===== src/rtl/state_dump_unit.sv =====
// state_dump_unit: halts the core and streams header, register file, then data memory over valid/ready
//   clock       in   system clock, rising edge
//   reset       in   asynchronous active-high reset
//   start       in   dump request, honoured only when idle
//   cpu_halt    out  freezes the core while a dump is in progress
//   reg_rd_addr out  register-file read address, reg_rd_data returns same cycle
//   mem_rd_addr out  data-memory read address, mem_rd_data returns same cycle
//   out_valid/out_ready/out_data/out_last  word stream towards the capture bridge
//   busy        out  any state other than idle
//   done        out  one-cycle pulse after the last word is accepted
module state_dump_unit #(
  parameter int DATA_W = 16,
  parameter int REG_AW = 4,
  parameter int MEM_AW = 8,
  parameter logic [DATA_W-1:0] HEADER = 16'hA5A5
) (
  input  logic              clock,
  input  logic              reset,
  input  logic              start,
  output logic              cpu_halt,
  output logic [REG_AW-1:0] reg_rd_addr,
  input  logic [DATA_W-1:0] reg_rd_data,
  output logic [MEM_AW-1:0] mem_rd_addr,
  input  logic [DATA_W-1:0] mem_rd_data,
  output logic              out_valid,
  input  logic              out_ready,
  output logic [DATA_W-1:0] out_data,
  output logic              out_last,
  output logic              busy,
  output logic              done
);
  typedef enum logic [2:0] {IDLE, HALT, HDR, REGS, MEM, FIN} state_t;
  state_t state, state_nx;
  logic [REG_AW-1:0] reg_cnt;
  logic [MEM_AW-1:0] mem_cnt;
  logic load_en;
  assign busy = state != IDLE;
  assign cpu_halt = busy;
  assign done = state == FIN;
  assign reg_rd_addr = (state == HDR || state == REGS) ? reg_cnt : '0;
  assign mem_rd_addr = state == MEM ? mem_cnt : '0;
  always_ff @(posedge clock or posedge reset)
    if (reset) state <= IDLE;
    else state <= state_nx;
  always_comb begin
    load_en = !out_valid || out_ready;
    state_nx = state;
    case (state)
      IDLE:      state_nx = start ? HALT : IDLE;
      HALT:      state_nx = HDR;
      HDR, REGS: state_nx = !load_en ? state : (&reg_cnt ? MEM : REGS);
      MEM:       state_nx = (load_en && out_last) ? FIN : MEM;
      FIN:       state_nx = IDLE;
      default:   state_nx = IDLE;
    endcase
  end
  // out_last only rises on the final memory word, so a load_en while it is set is the final accept
  always_ff @(posedge clock or posedge reset)
    if (reset) begin
      out_data <= '0;
      out_valid <= 1'b0;
      out_last <= 1'b0;
      reg_cnt <= '0;
      mem_cnt <= '0;
    end else begin
      case (state)
        HALT: begin
          out_data <= HEADER;
          out_valid <= 1'b1;
          out_last <= 1'b0;
        end
        HDR, REGS: if (load_en) begin
          out_data <= reg_rd_data;
          reg_cnt <= reg_cnt + REG_AW'(1);
        end
        MEM: if (load_en) begin
          if (out_last) begin
            out_valid <= 1'b0;
            out_last <= 1'b0;
          end else begin
            out_data <= mem_rd_data;
            out_last <= &mem_cnt;
            mem_cnt <= mem_cnt + MEM_AW'(1);
          end
        end
        default: ;
      endcase
    end
endmodule


===== config.mk =====
export PLATFORM = ihp-sg13g2
export DESIGN_NAME = state_dump_unit
export DESIGN_NICKNAME = d
export VERILOG_FILES = /design/src/rtl/state_dump_unit.sv
export SDC_FILE = /design/constraint.sdc
export NUM_CORES = 1
export LEC_CHECK = 0
export BUFFER_PORTS_ARGS = -buffer_cell sg13g2_buf_2
export CORE_MARGIN = 20
export CORE_UTILIZATION = 51
export CTS_CLUSTER_DIAMETER = 100
export DETAILED_ROUTE_END_ITERATION = 10
export HOLD_SLACK_MARGIN = 0.08
export PLACE_DENSITY = 0.82
export SYNTH_ARGS = -nofsm -noshare
export SYNTH_HDL_FRONTEND = slang
export SYNTH_SLANG_ARGS = --single-unit

===== constraint.sdc =====
create_clock -name clock -period 1.4 [get_ports clock]
set_input_delay 0 -clock clock [delete_from_list [all_inputs] [get_ports clock]]
set_output_delay 0 -clock clock [all_outputs]
set_load 0.005 [all_outputs]

==> flow_metrics.tcl, run 1 <==
set metrics [dict create \
    outcome "completed" \
    final_common_cell "buf_2" \
    cts_tree "done" \
    cts_made_buffers 9 \
    drt_iter0_markers 137 \
    n_antenna_cell 0 \
    worst-path-buf-inv 1 \
    drt_wl_total_mm 8.218 \
    design_area_mm2 0.004445 \
    nWellTaps 0 \
    crit_path_start_kind "flip-flop" \
    clock-sinks 33 \
    required_ns 1.50 \
    post_dp_cell_area_mm2 0.003783 \
    wl_metal3_mm 3.092 \
    antenna_found_initial 0 \
    io_buffers 68 \
    fin_nets 338 \
    slew_headroom_pct 85.27 \
    viasPerCell 5.599 \
    tightest_slew_ns 0.3694 \
    ys_seq_elements 33 \
    fin_crit_sh_pct 93.62 \
    yosys_warnings 1 \
    grt_pass1_vias 1663 \
    metal4_length_um 456 \
    layout_common_cells "buf_2, inv_1, dfrbpq_1, dlygate4sd3_1, mux2_1" \
    grt_overflow 0 \
    p_per_area_mw_per_mm2 824.0 \
    fmax_mhz 763.0 \
    start_util_pct 53.16 \
    post_cts.repair.setup_buffers 0 \
    final.setup.tns_ns 0 \
    dieWidth_um 118.5 \
    drv_cap 0 \
    synth_cell_type_count 25 \
    dp_cells 261 \
    cp_top_family "buffers and inverters" \
    drv_fanout 0 \
    clock_path_buffers 2 \
    cp_slowest_cell "dlygate4sd3_1" \
    wl_metal2_mm 4.669 \
    path_max_fanout 8 \
    io_pins 69 \
    syn_area_per_cell_um2 16.91 \
    vias 1719 \
    cpPeakStageDelay_ns 0.40 \
    syn-num-nets 222 \
    cts.clk_slew.worst_paths_ns 0.04 \
    place_congestion 0.5324 \
    multi_input_area_mm2 0.001259 \
    clock_latency_ns 0.22 \
    h-tree-depth 3 \
    drt_pre_antenna_iters 4 \
    regArea_mm2 0.001617 \
    grt_max_degree 9 \
    hp-class "in2reg" \
    synthCells 186 \
    dieArea_mm2 0.01405 \
    grt_setup_unrepaired "no" \
    worstSetupPathType "reg2reg" \
    area_growth_pct 41.37 \
    drv_slew 0 \
    layoutNonFillerInstCount 307 \
    setup_violations 0 \
    endpoint_kind "flip-flop" \
    coreArea_mm2 0.005915 \
    wl_per_cell_um 26.77 \
    layout-drive-gt1-share_pct 27.36 \
    netlist_area_mm2 0.003144 \
    leakage_nw 129.7 \
    worstPathCellList "nor2_2, and2_2, a22oi_1, dlygate4sd3_1, mux2_1" \
    ant_nets 0 \
    ys_seq_area_share_pct 51.42 \
    arrival_ns 1.41 \
    drc 0 \
    finClkSkew_ns 0.009108 \
    rows 20 \
    fillCellCount 251 \
    track_usage_pct 8.162 \
    grt_pass1_wl_mm 11.92 \
    root_buffer "buf_4" \
    die_height_um 118.5 \
    fin_crit_ns 1.311 \
    ir_worst_vdd_v 0.003195 \
    dp_hpwl_mm 5.325 \
    finalHoldViolCount 0 \
]
[final cells by class]
type | instances | share of cell area [%]
Clock inverter | 7 | 0.8571
Timing Repair Buffer | 115 | 27.84
Sequential cell | 33 | 36.37
Clock buffer | 9 | 2.939
Inverter | 30 | 3.673
Multi-Input combinational cell | 113 | 28.33
[where the power goes]
group          internal, mW  switching, mW
logic                 0.699          0.545
registers              1.77          0.159
clock network         0.250          0.240
[flip-flops by register name, indices dropped and copies added (netlist names)]
name / flops
mem_cnt: 8
out_data: 16
out_last: 1
out_valid: 1
reg_cnt: 4
state: 3
[cells by family (layout without fill, tap and decap cells)]
group | count (synthesis) | after routing | synth area share [%]
buffers and inverters | 40 | 161 | 8.599
xor gates and xnor gates | 12 | 12 | 5.540
muxes | 17 | 17 | 9.811
DFF | 33 | 33 | 51.42
and+or+nand+nor | 61 | 61 | 17.54
AOI/OAI and AO/OA | 23 | 23 | 7.089
[worst paths after layout]
path                                start     endpoint  slack, ns  cells after the start
max                              state[1]  out_data[7]       0.09                      5
min                        mem_rd_data[1]  out_data[1]       0.09                      4
max reg2reg                      state[1]  out_data[7]       0.09                      5
min reg2reg                    mem_cnt[7]   mem_cnt[7]       0.30                      1
max in group asynchronous           reset  out_data[2]       0.83                      4
min in group asynchronous           reset  out_data[4]       0.12                      2
[Yosys cell counts]
cell / count / area, um2
a21oi_1: 5 / 45.36
a22oi_1: 8 / 86.79
and2_1: 12 / 108.9
and3_1: 1 / 12.70
buf_1: 5 / 36.29
buf_2: 2 / 18.14
buf_4: 2 / 29.03
buf_8: 1 / 23.59
dfrbpq_1: 33 / 1617
inv_1: 30 / 163.3
mux2_1: 17 / 308.4
nand2_1: 15 / 108.9
nand2b_1: 4 / 36.29
nand3_1: 3 / 27.22
nand3b_1: 1 / 12.70
nand4_1: 6 / 65.32
nor2_1: 5 / 36.29
nor2_2: 1 / 10.89
nor2b_1: 5 / 45.36
nor3_1: 6 / 54.43
nor4_1: 1 / 10.89
nor4_2: 1 / 21.77
o21ai_1: 10 / 90.72
xnor2_1: 8 / 116.1
xor2_1: 4 / 58.06
[worst register-to-register path: stages (launching register included)]
cell and delay, ns:
dfrbpq_1 0.21, nor2_2 0.16, and2_2 0.21, a22oi_1 0.10, dlygate4sd3_1 0.40, mux2_1 0.12
[stage by stage]
step                      utilization [%]  power, mW  setup WS, ns  hold slack, ns
after detailed placement            63.96      3.074        0.1948          0.2403
after global placement              63.96      3.052        0.2433          0.2395
after CTS                           74.54      3.626       0.05424         0.08101
final                               75.15      3.663       0.08936         0.08801
after floorplan                         -      2.616        0.3649          0.1501
after global routing                75.15      3.849       0.02514         0.08549
[layer usage]
metal   vias to the layer above  GRT usage (%)  share of wire (%)
Metal1                      869              -                  -
Metal2                      786          23.66                 57
Metal3                       64          10.39                 38
Metal4                        0         0.4452                5.5
Metal5                        -              0                  0
[timing repair]
action,in CTS,in global routing
endpoints found under the setup margin,0,3
endpoints found under the hold margin,17,2
hold buffers,28,2
resized for setup,0,2
Power figures use the tool's default switching activity.
==> inputs of run 2 (changes only) <==
- CTS_CLUSTER_DIAMETER: 100 -> 80
- clock period: 1.4 -> 1.39 ns (I/O delays scaled with it)
==> flow_metrics.tcl, run 2 (synthesis gave the netlist of run 1 again) <==
set metrics [dict create \
    drc 0 \
    drv_fanout 0 \
    fin_crit_sh_pct 94.04 \
    design_area_mm2 0.004442 \
    coreArea_mm2 0.005915 \
    grt_overflow 0 \
    root_buffer "buf_4" \
    reg.largest.list "out_data (16), mem_cnt (8), reg_cnt (4)" \
    worstSetupPathType "reg2reg" \
    antenna_found_initial 0 \
    viasPerCell 5.627 \
    place_congestion 0.5247 \
    vias 1733 \
    dp_hpwl_mm 5.454 \
    leakage_nw 128.6 \
    clock_latency_ns 0.22 \
    drv_cap 0 \
    crit_path_start_kind "flip-flop" \
    die_height_um 118.5 \
    ir_worst_vdd_v 0.005343 \
    ant_nets 0 \
    required_ns 1.50 \
    tightest_slew_ns 0.2340 \
    post_cts.repair.setup_buffers 0 \
    cts_tree "done" \
    reg2reg_from "state[0]" \
    p_per_area_mw_per_mm2 831.3 \
    setup_ws_ns 0.08290 \
    clock-sinks 33 \
    slew_headroom_pct 90.67 \
    path_max_fanout 8 \
    hp-class "in2reg" \
    outcome "completed" \
    regMostFlops "out_data" \
    dieArea_mm2 0.01405 \
    largest_reg_flops 16 \
    fin_nets 339 \
    post_dp_cell_area_mm2 0.003796 \
    final.setup.tns_ns 0 \
    fmax_mhz 765.1 \
    dieWidth_um 118.5 \
    setup_violations 0 \
    rows 20 \
    n_antenna_cell 0 \
    io_buffers 68 \
    clock_path_buffers 2 \
    arrival_ns 1.42 \
    start_util_pct 53.16 \
    track_usage_pct 8.096 \
    cp_slowest_cell "dlygate4sd3_1" \
    drv_slew 0 \
    nWellTaps 0 \
    area_growth_pct 41.26 \
    finalHoldViolCount 0 \
    finClkSkew_ns 0.006279 \
    endpoint_kind "flip-flop" \
    layout_common_cells "buf_2, inv_1, dfrbpq_1, dlygate4sd3_1, mux2_1" \
    r2r-end "out_data[5]" \
    grt_setup_unrepaired "no" \
    cts_made_buffers 9 \
    grt_pass1_wl_mm 12.05 \
    worstPathCellList "nor2_2, and2_2, a22oi_1, dlygate4sd3_1, mux2_1" \
    crit_start "state[0]" \
    cpPeakStageDelay_ns 0.40 \
    layout-drive-gt1-share_pct 26.95 \
    grt_max_degree 9 \
    io_pins 69 \
    reg2reg_slack_ns 0.08 \
    crit_end "out_data[5]" \
    holdWs_ns 0.08285 \
    grt_pass1_vias 1713 \
    final_common_cell "buf_2" \
    fin_crit_ns 1.307 \
    drt_wl_total_mm 8.077 \
    wl_per_cell_um 26.22 \
    place_ws_ns 0.1293 \
    rr_worst_depth 5 \
    drt_iter0_markers 116 \
    h-tree-depth 3 \
    drt_pre_antenna_iters 4 \
    cts.clk_slew.worst_paths_ns 0.04 \
]
-- run 2: cell count changes in the layout (fill, tap and decap cells not counted), sizes merged --
cell	delta
dlygate4sd3	-1
buf	+2
-- run 2: worst min-delay path by stage --
stage | from | endpoint | slack (ns) | cells after the start
3_5_place_dp | out_data[1] | out_data[1] | 0.24 | 1
4_1_cts | mem_rd_data[12] | out_data[12] | 0.08 | 4
5_1_grt | mem_rd_data[12] | out_data[12] | 0.08 | 4
6_report | reg_rd_data[7] | out_data[7] | 0.08 | 4
2_1_floorplan | out_ready | state[2] | 0.15 | 2
3_3_place_gp | out_data[1] | out_data[1] | 0.24 | 1
-- run 2: final cells by class --
cell class | count | area, um2
Multi-Input combinational cell | 113 | 1259
Clock buffer | 9 | 130.6
Timing Repair Buffer | 116 | 1234
Inverter | 30 | 163.3
Sequential cell | 33 | 1617
Fill cell | 252 | 1473
Clock inverter | 7 | 38.10
-- run 2: worst max-delay path, delay by kind of cell, from the launching register on --
kind | cells | cell delay (ns)
AO/OA/AOI/OAI | 1 | 0.10
AND/OR/NAND/NOR | 2 | 0.35
flip-flops | 1 | 0.22
buffers and inverters | 1 | 0.40
multiplexers | 1 | 0.12
-- run 2: what timing repair did --
item / in CTS / in global routing
setup endpoints to repair: 0 / 2
hold buffers: 26 / 3
resized for setup: 0 / 2
endpoints found under the hold margin: 17 / 3
-- run 2: layer usage --
layer | wire length [um] | global-route usage (%) | share of wire, % | vias to the layer above
Metal2 | 4420 | 23.46 | 55 | 772
Metal1 | - | - | - | 874
Metal3 | 3114 | 10.65 | 39 | 83
Metal4 | 513 | 0 | 6.4 | 4
Metal5 | 29 | 0 | 0.36 | -
-- run 2: stage by stage --
stage	utilization [%]	std cells	power, mW
finish	75.09	308	3.692
CTS	74.20	305	3.661
detailed placement	64.17	263	3.111
global route	75.09	308	3.864
floorplan	-	186	2.635
global placement	64.17	263	3.077
-- run 2: power breakdown --
group          switching (mW)  total, mW  internal, mW
clock                   0.249      0.501         0.252
combinational           0.543       1.24         0.699
sequential              0.168       1.95          1.78
total                   0.959       3.69          2.73
==> inputs of run 3 (changes only) <==
- clock period: 1.39 -> 1.5 ns (I/O delays scaled with it)
==> flow_metrics.tcl, run 3 (synthesis gave the netlist of run 1 again) <==
set metrics [dict create \
    p_per_area_mw_per_mm2 763.2 \
    grt_pass1_wl_mm 12.00 \
    drv_fanout 0 \
    metal4_length_um 526 \
    ant_nets 0 \
    endpoint_kind "flip-flop" \
    die_height_um 118.5 \
    path_max_fanout 8 \
    ir_worst_vdd_v 0.004312 \
    layout_common_cells "buf_2, inv_1, dlygate4sd3_1, dfrbpq_1" \
    fmax_mhz 726.0 \
    p_total_mw 3.430 \
    worstSetupPathType "reg2reg" \
    cts_made_buffers 9 \
    regMostFlops "out_data" \
    crit_start "state[0]" \
    tightest_slew_ns 0.3559 \
    root_buffer "buf_4" \
    dp_hpwl_mm 5.438 \
    reg.largest.list "out_data (16), mem_cnt (8), reg_cnt (4)" \
    layout-drive-gt1-share_pct 25.72 \
    drv_slew 0 \
    reg2reg_slack_ns 0.12 \
    n_antenna_cell 0 \
    rr_worst_depth 6 \
    drt_iter0_markers 64 \
    grt_overflow 0 \
    area_growth_pct 42.93 \
    wl_per_cell_um 28.08 \
    dieWidth_um 118.5 \
    largest_reg_flops 16 \
    h-tree-depth 3 \
    clock-sinks 33 \
    dieArea_mm2 0.01405 \
    fin_nets 342 \
    drv_cap 0 \
    fillCellCount 248 \
    grt_setup_unrepaired "no" \
    finClkSkew_ns 0.005438 \
    r2r-end "out_data[9]" \
    clock_latency_ns 0.23 \
    place_ws_ns 0.2156 \
    drt_pre_antenna_iters 4 \
    setup_ws_ns 0.1227 \
    required_ns 1.61 \
    antenna_found_initial 0 \
    drt_wl_total_mm 8.732 \
    outcome "completed" \
    coreArea_mm2 0.005915 \
    final_common_cell "buf_2" \
    leakage_nw 125.5 \
    clock_path_buffers 2 \
    place_congestion 0.5198 \
    layoutNonFillerInstCount 311 \
    reg2reg_from "state[0]" \
    drc 0 \
    wl_metal3_mm 3.162 \
    cts.clk_slew.worst_paths_ns 0.04 \
    crit_path_start_kind "flip-flop" \
    arrival_ns 1.49 \
    vias 1803 \
    dp_cells 262 \
    slew_headroom_pct 85.81 \
    track_usage_pct 8.199 \
    setup_violations 0 \
    hp-class "in2reg" \
    start_util_pct 53.16 \
    io_pins 69 \
    wl_metal2_mm 5.043 \
    final.setup.tns_ns 0 \
    grt_pass1_vias 1694 \
    rows 20 \
    finalHoldViolCount 0 \
    fin_crit_sh_pct 91.82 \
    io_buffers 68 \
    grt_max_degree 9 \
    viasPerCell 5.797 \
    crit_end "out_data[9]" \
    cts_tree "done" \
    fin_crit_ns 1.377 \
    nWellTaps 0 \
]
[run 3: cell types whose count changed in the layout (fill, tap and decap cells not counted), sizes merged]
cell,before,now
dlygate4sd3,29,33
buf,96,95
[run 3: critical path, stage by stage, from the launching register on]
cell and delay [ns]:
dfrbpq_1 0.21, nor2_2 0.16, nand2_1 0.20, buf_1 0.13
o21ai_1 0.08, dlygate4sd3_1 0.39, mux2_1 0.09
[run 3: layer usage]
layer	vias up	track usage, %	share of wire, %
Metal1	879	-	-
Metal2	831	24.04	58
Metal3	93	10.39	36
Metal4	0	0.2397	6.0
Metal5	-	0	0
[run 3: worst min-delay path by stage]
stage / start / endpoint / slack, ns / depth (start not counted)
final: mem_rd_data[1] / out_data[1] / 0.10 / 4
after global routing: mem_rd_data[1] / out_data[1] / 0.09 / 4
after floorplan: out_ready / state[2] / 0.15 / 2
after global placement: out_data[0] / out_data[0] / 0.24 / 1
after CTS: mem_rd_data[11] / out_data[11] / 0.08 / 4
after detailed placement: out_data[6] / out_data[6] / 0.24 / 1
[run 3: final cells by class]
type / count / area [um2] / share of cell area [%]
clock buffer: 9 / 130.6 / 2.907
timing repair buffer: 119 / 1288 / 28.66
sequential: 33 / 1617 / 35.97
clock inverter: 7 / 38.10 / 0.8478
inverter: 30 / 163.3 / 3.633
multi-input combinational: 113 / 1257 / 27.98
[run 3: power by group]
group	total [mW]	internal (mW)	switching [mW]
clock	0.460	0.234	0.226
combinational	1.16	0.638	0.522
sequential	1.81	1.65	0.158
[run 3: timing repair]
action | CTS | global route
hold endpoints to repair | 20 | 3
hold buffers | 30 | 3
resized for setup | 0 | 0
setup buffers | 0 | 0
[run 3: stage by stage]
step           util [%]  hold slack (ns)  instance area, um2
3_5_place_dp      64.02           0.2422                3787
6_report          75.98           0.1000                4494
3_3_place_gp      64.02           0.2406                3787
2_1_floorplan         -           0.1501                3144
5_1_grt           75.98          0.09063                4494
4_1_cts           75.15          0.08073                4445
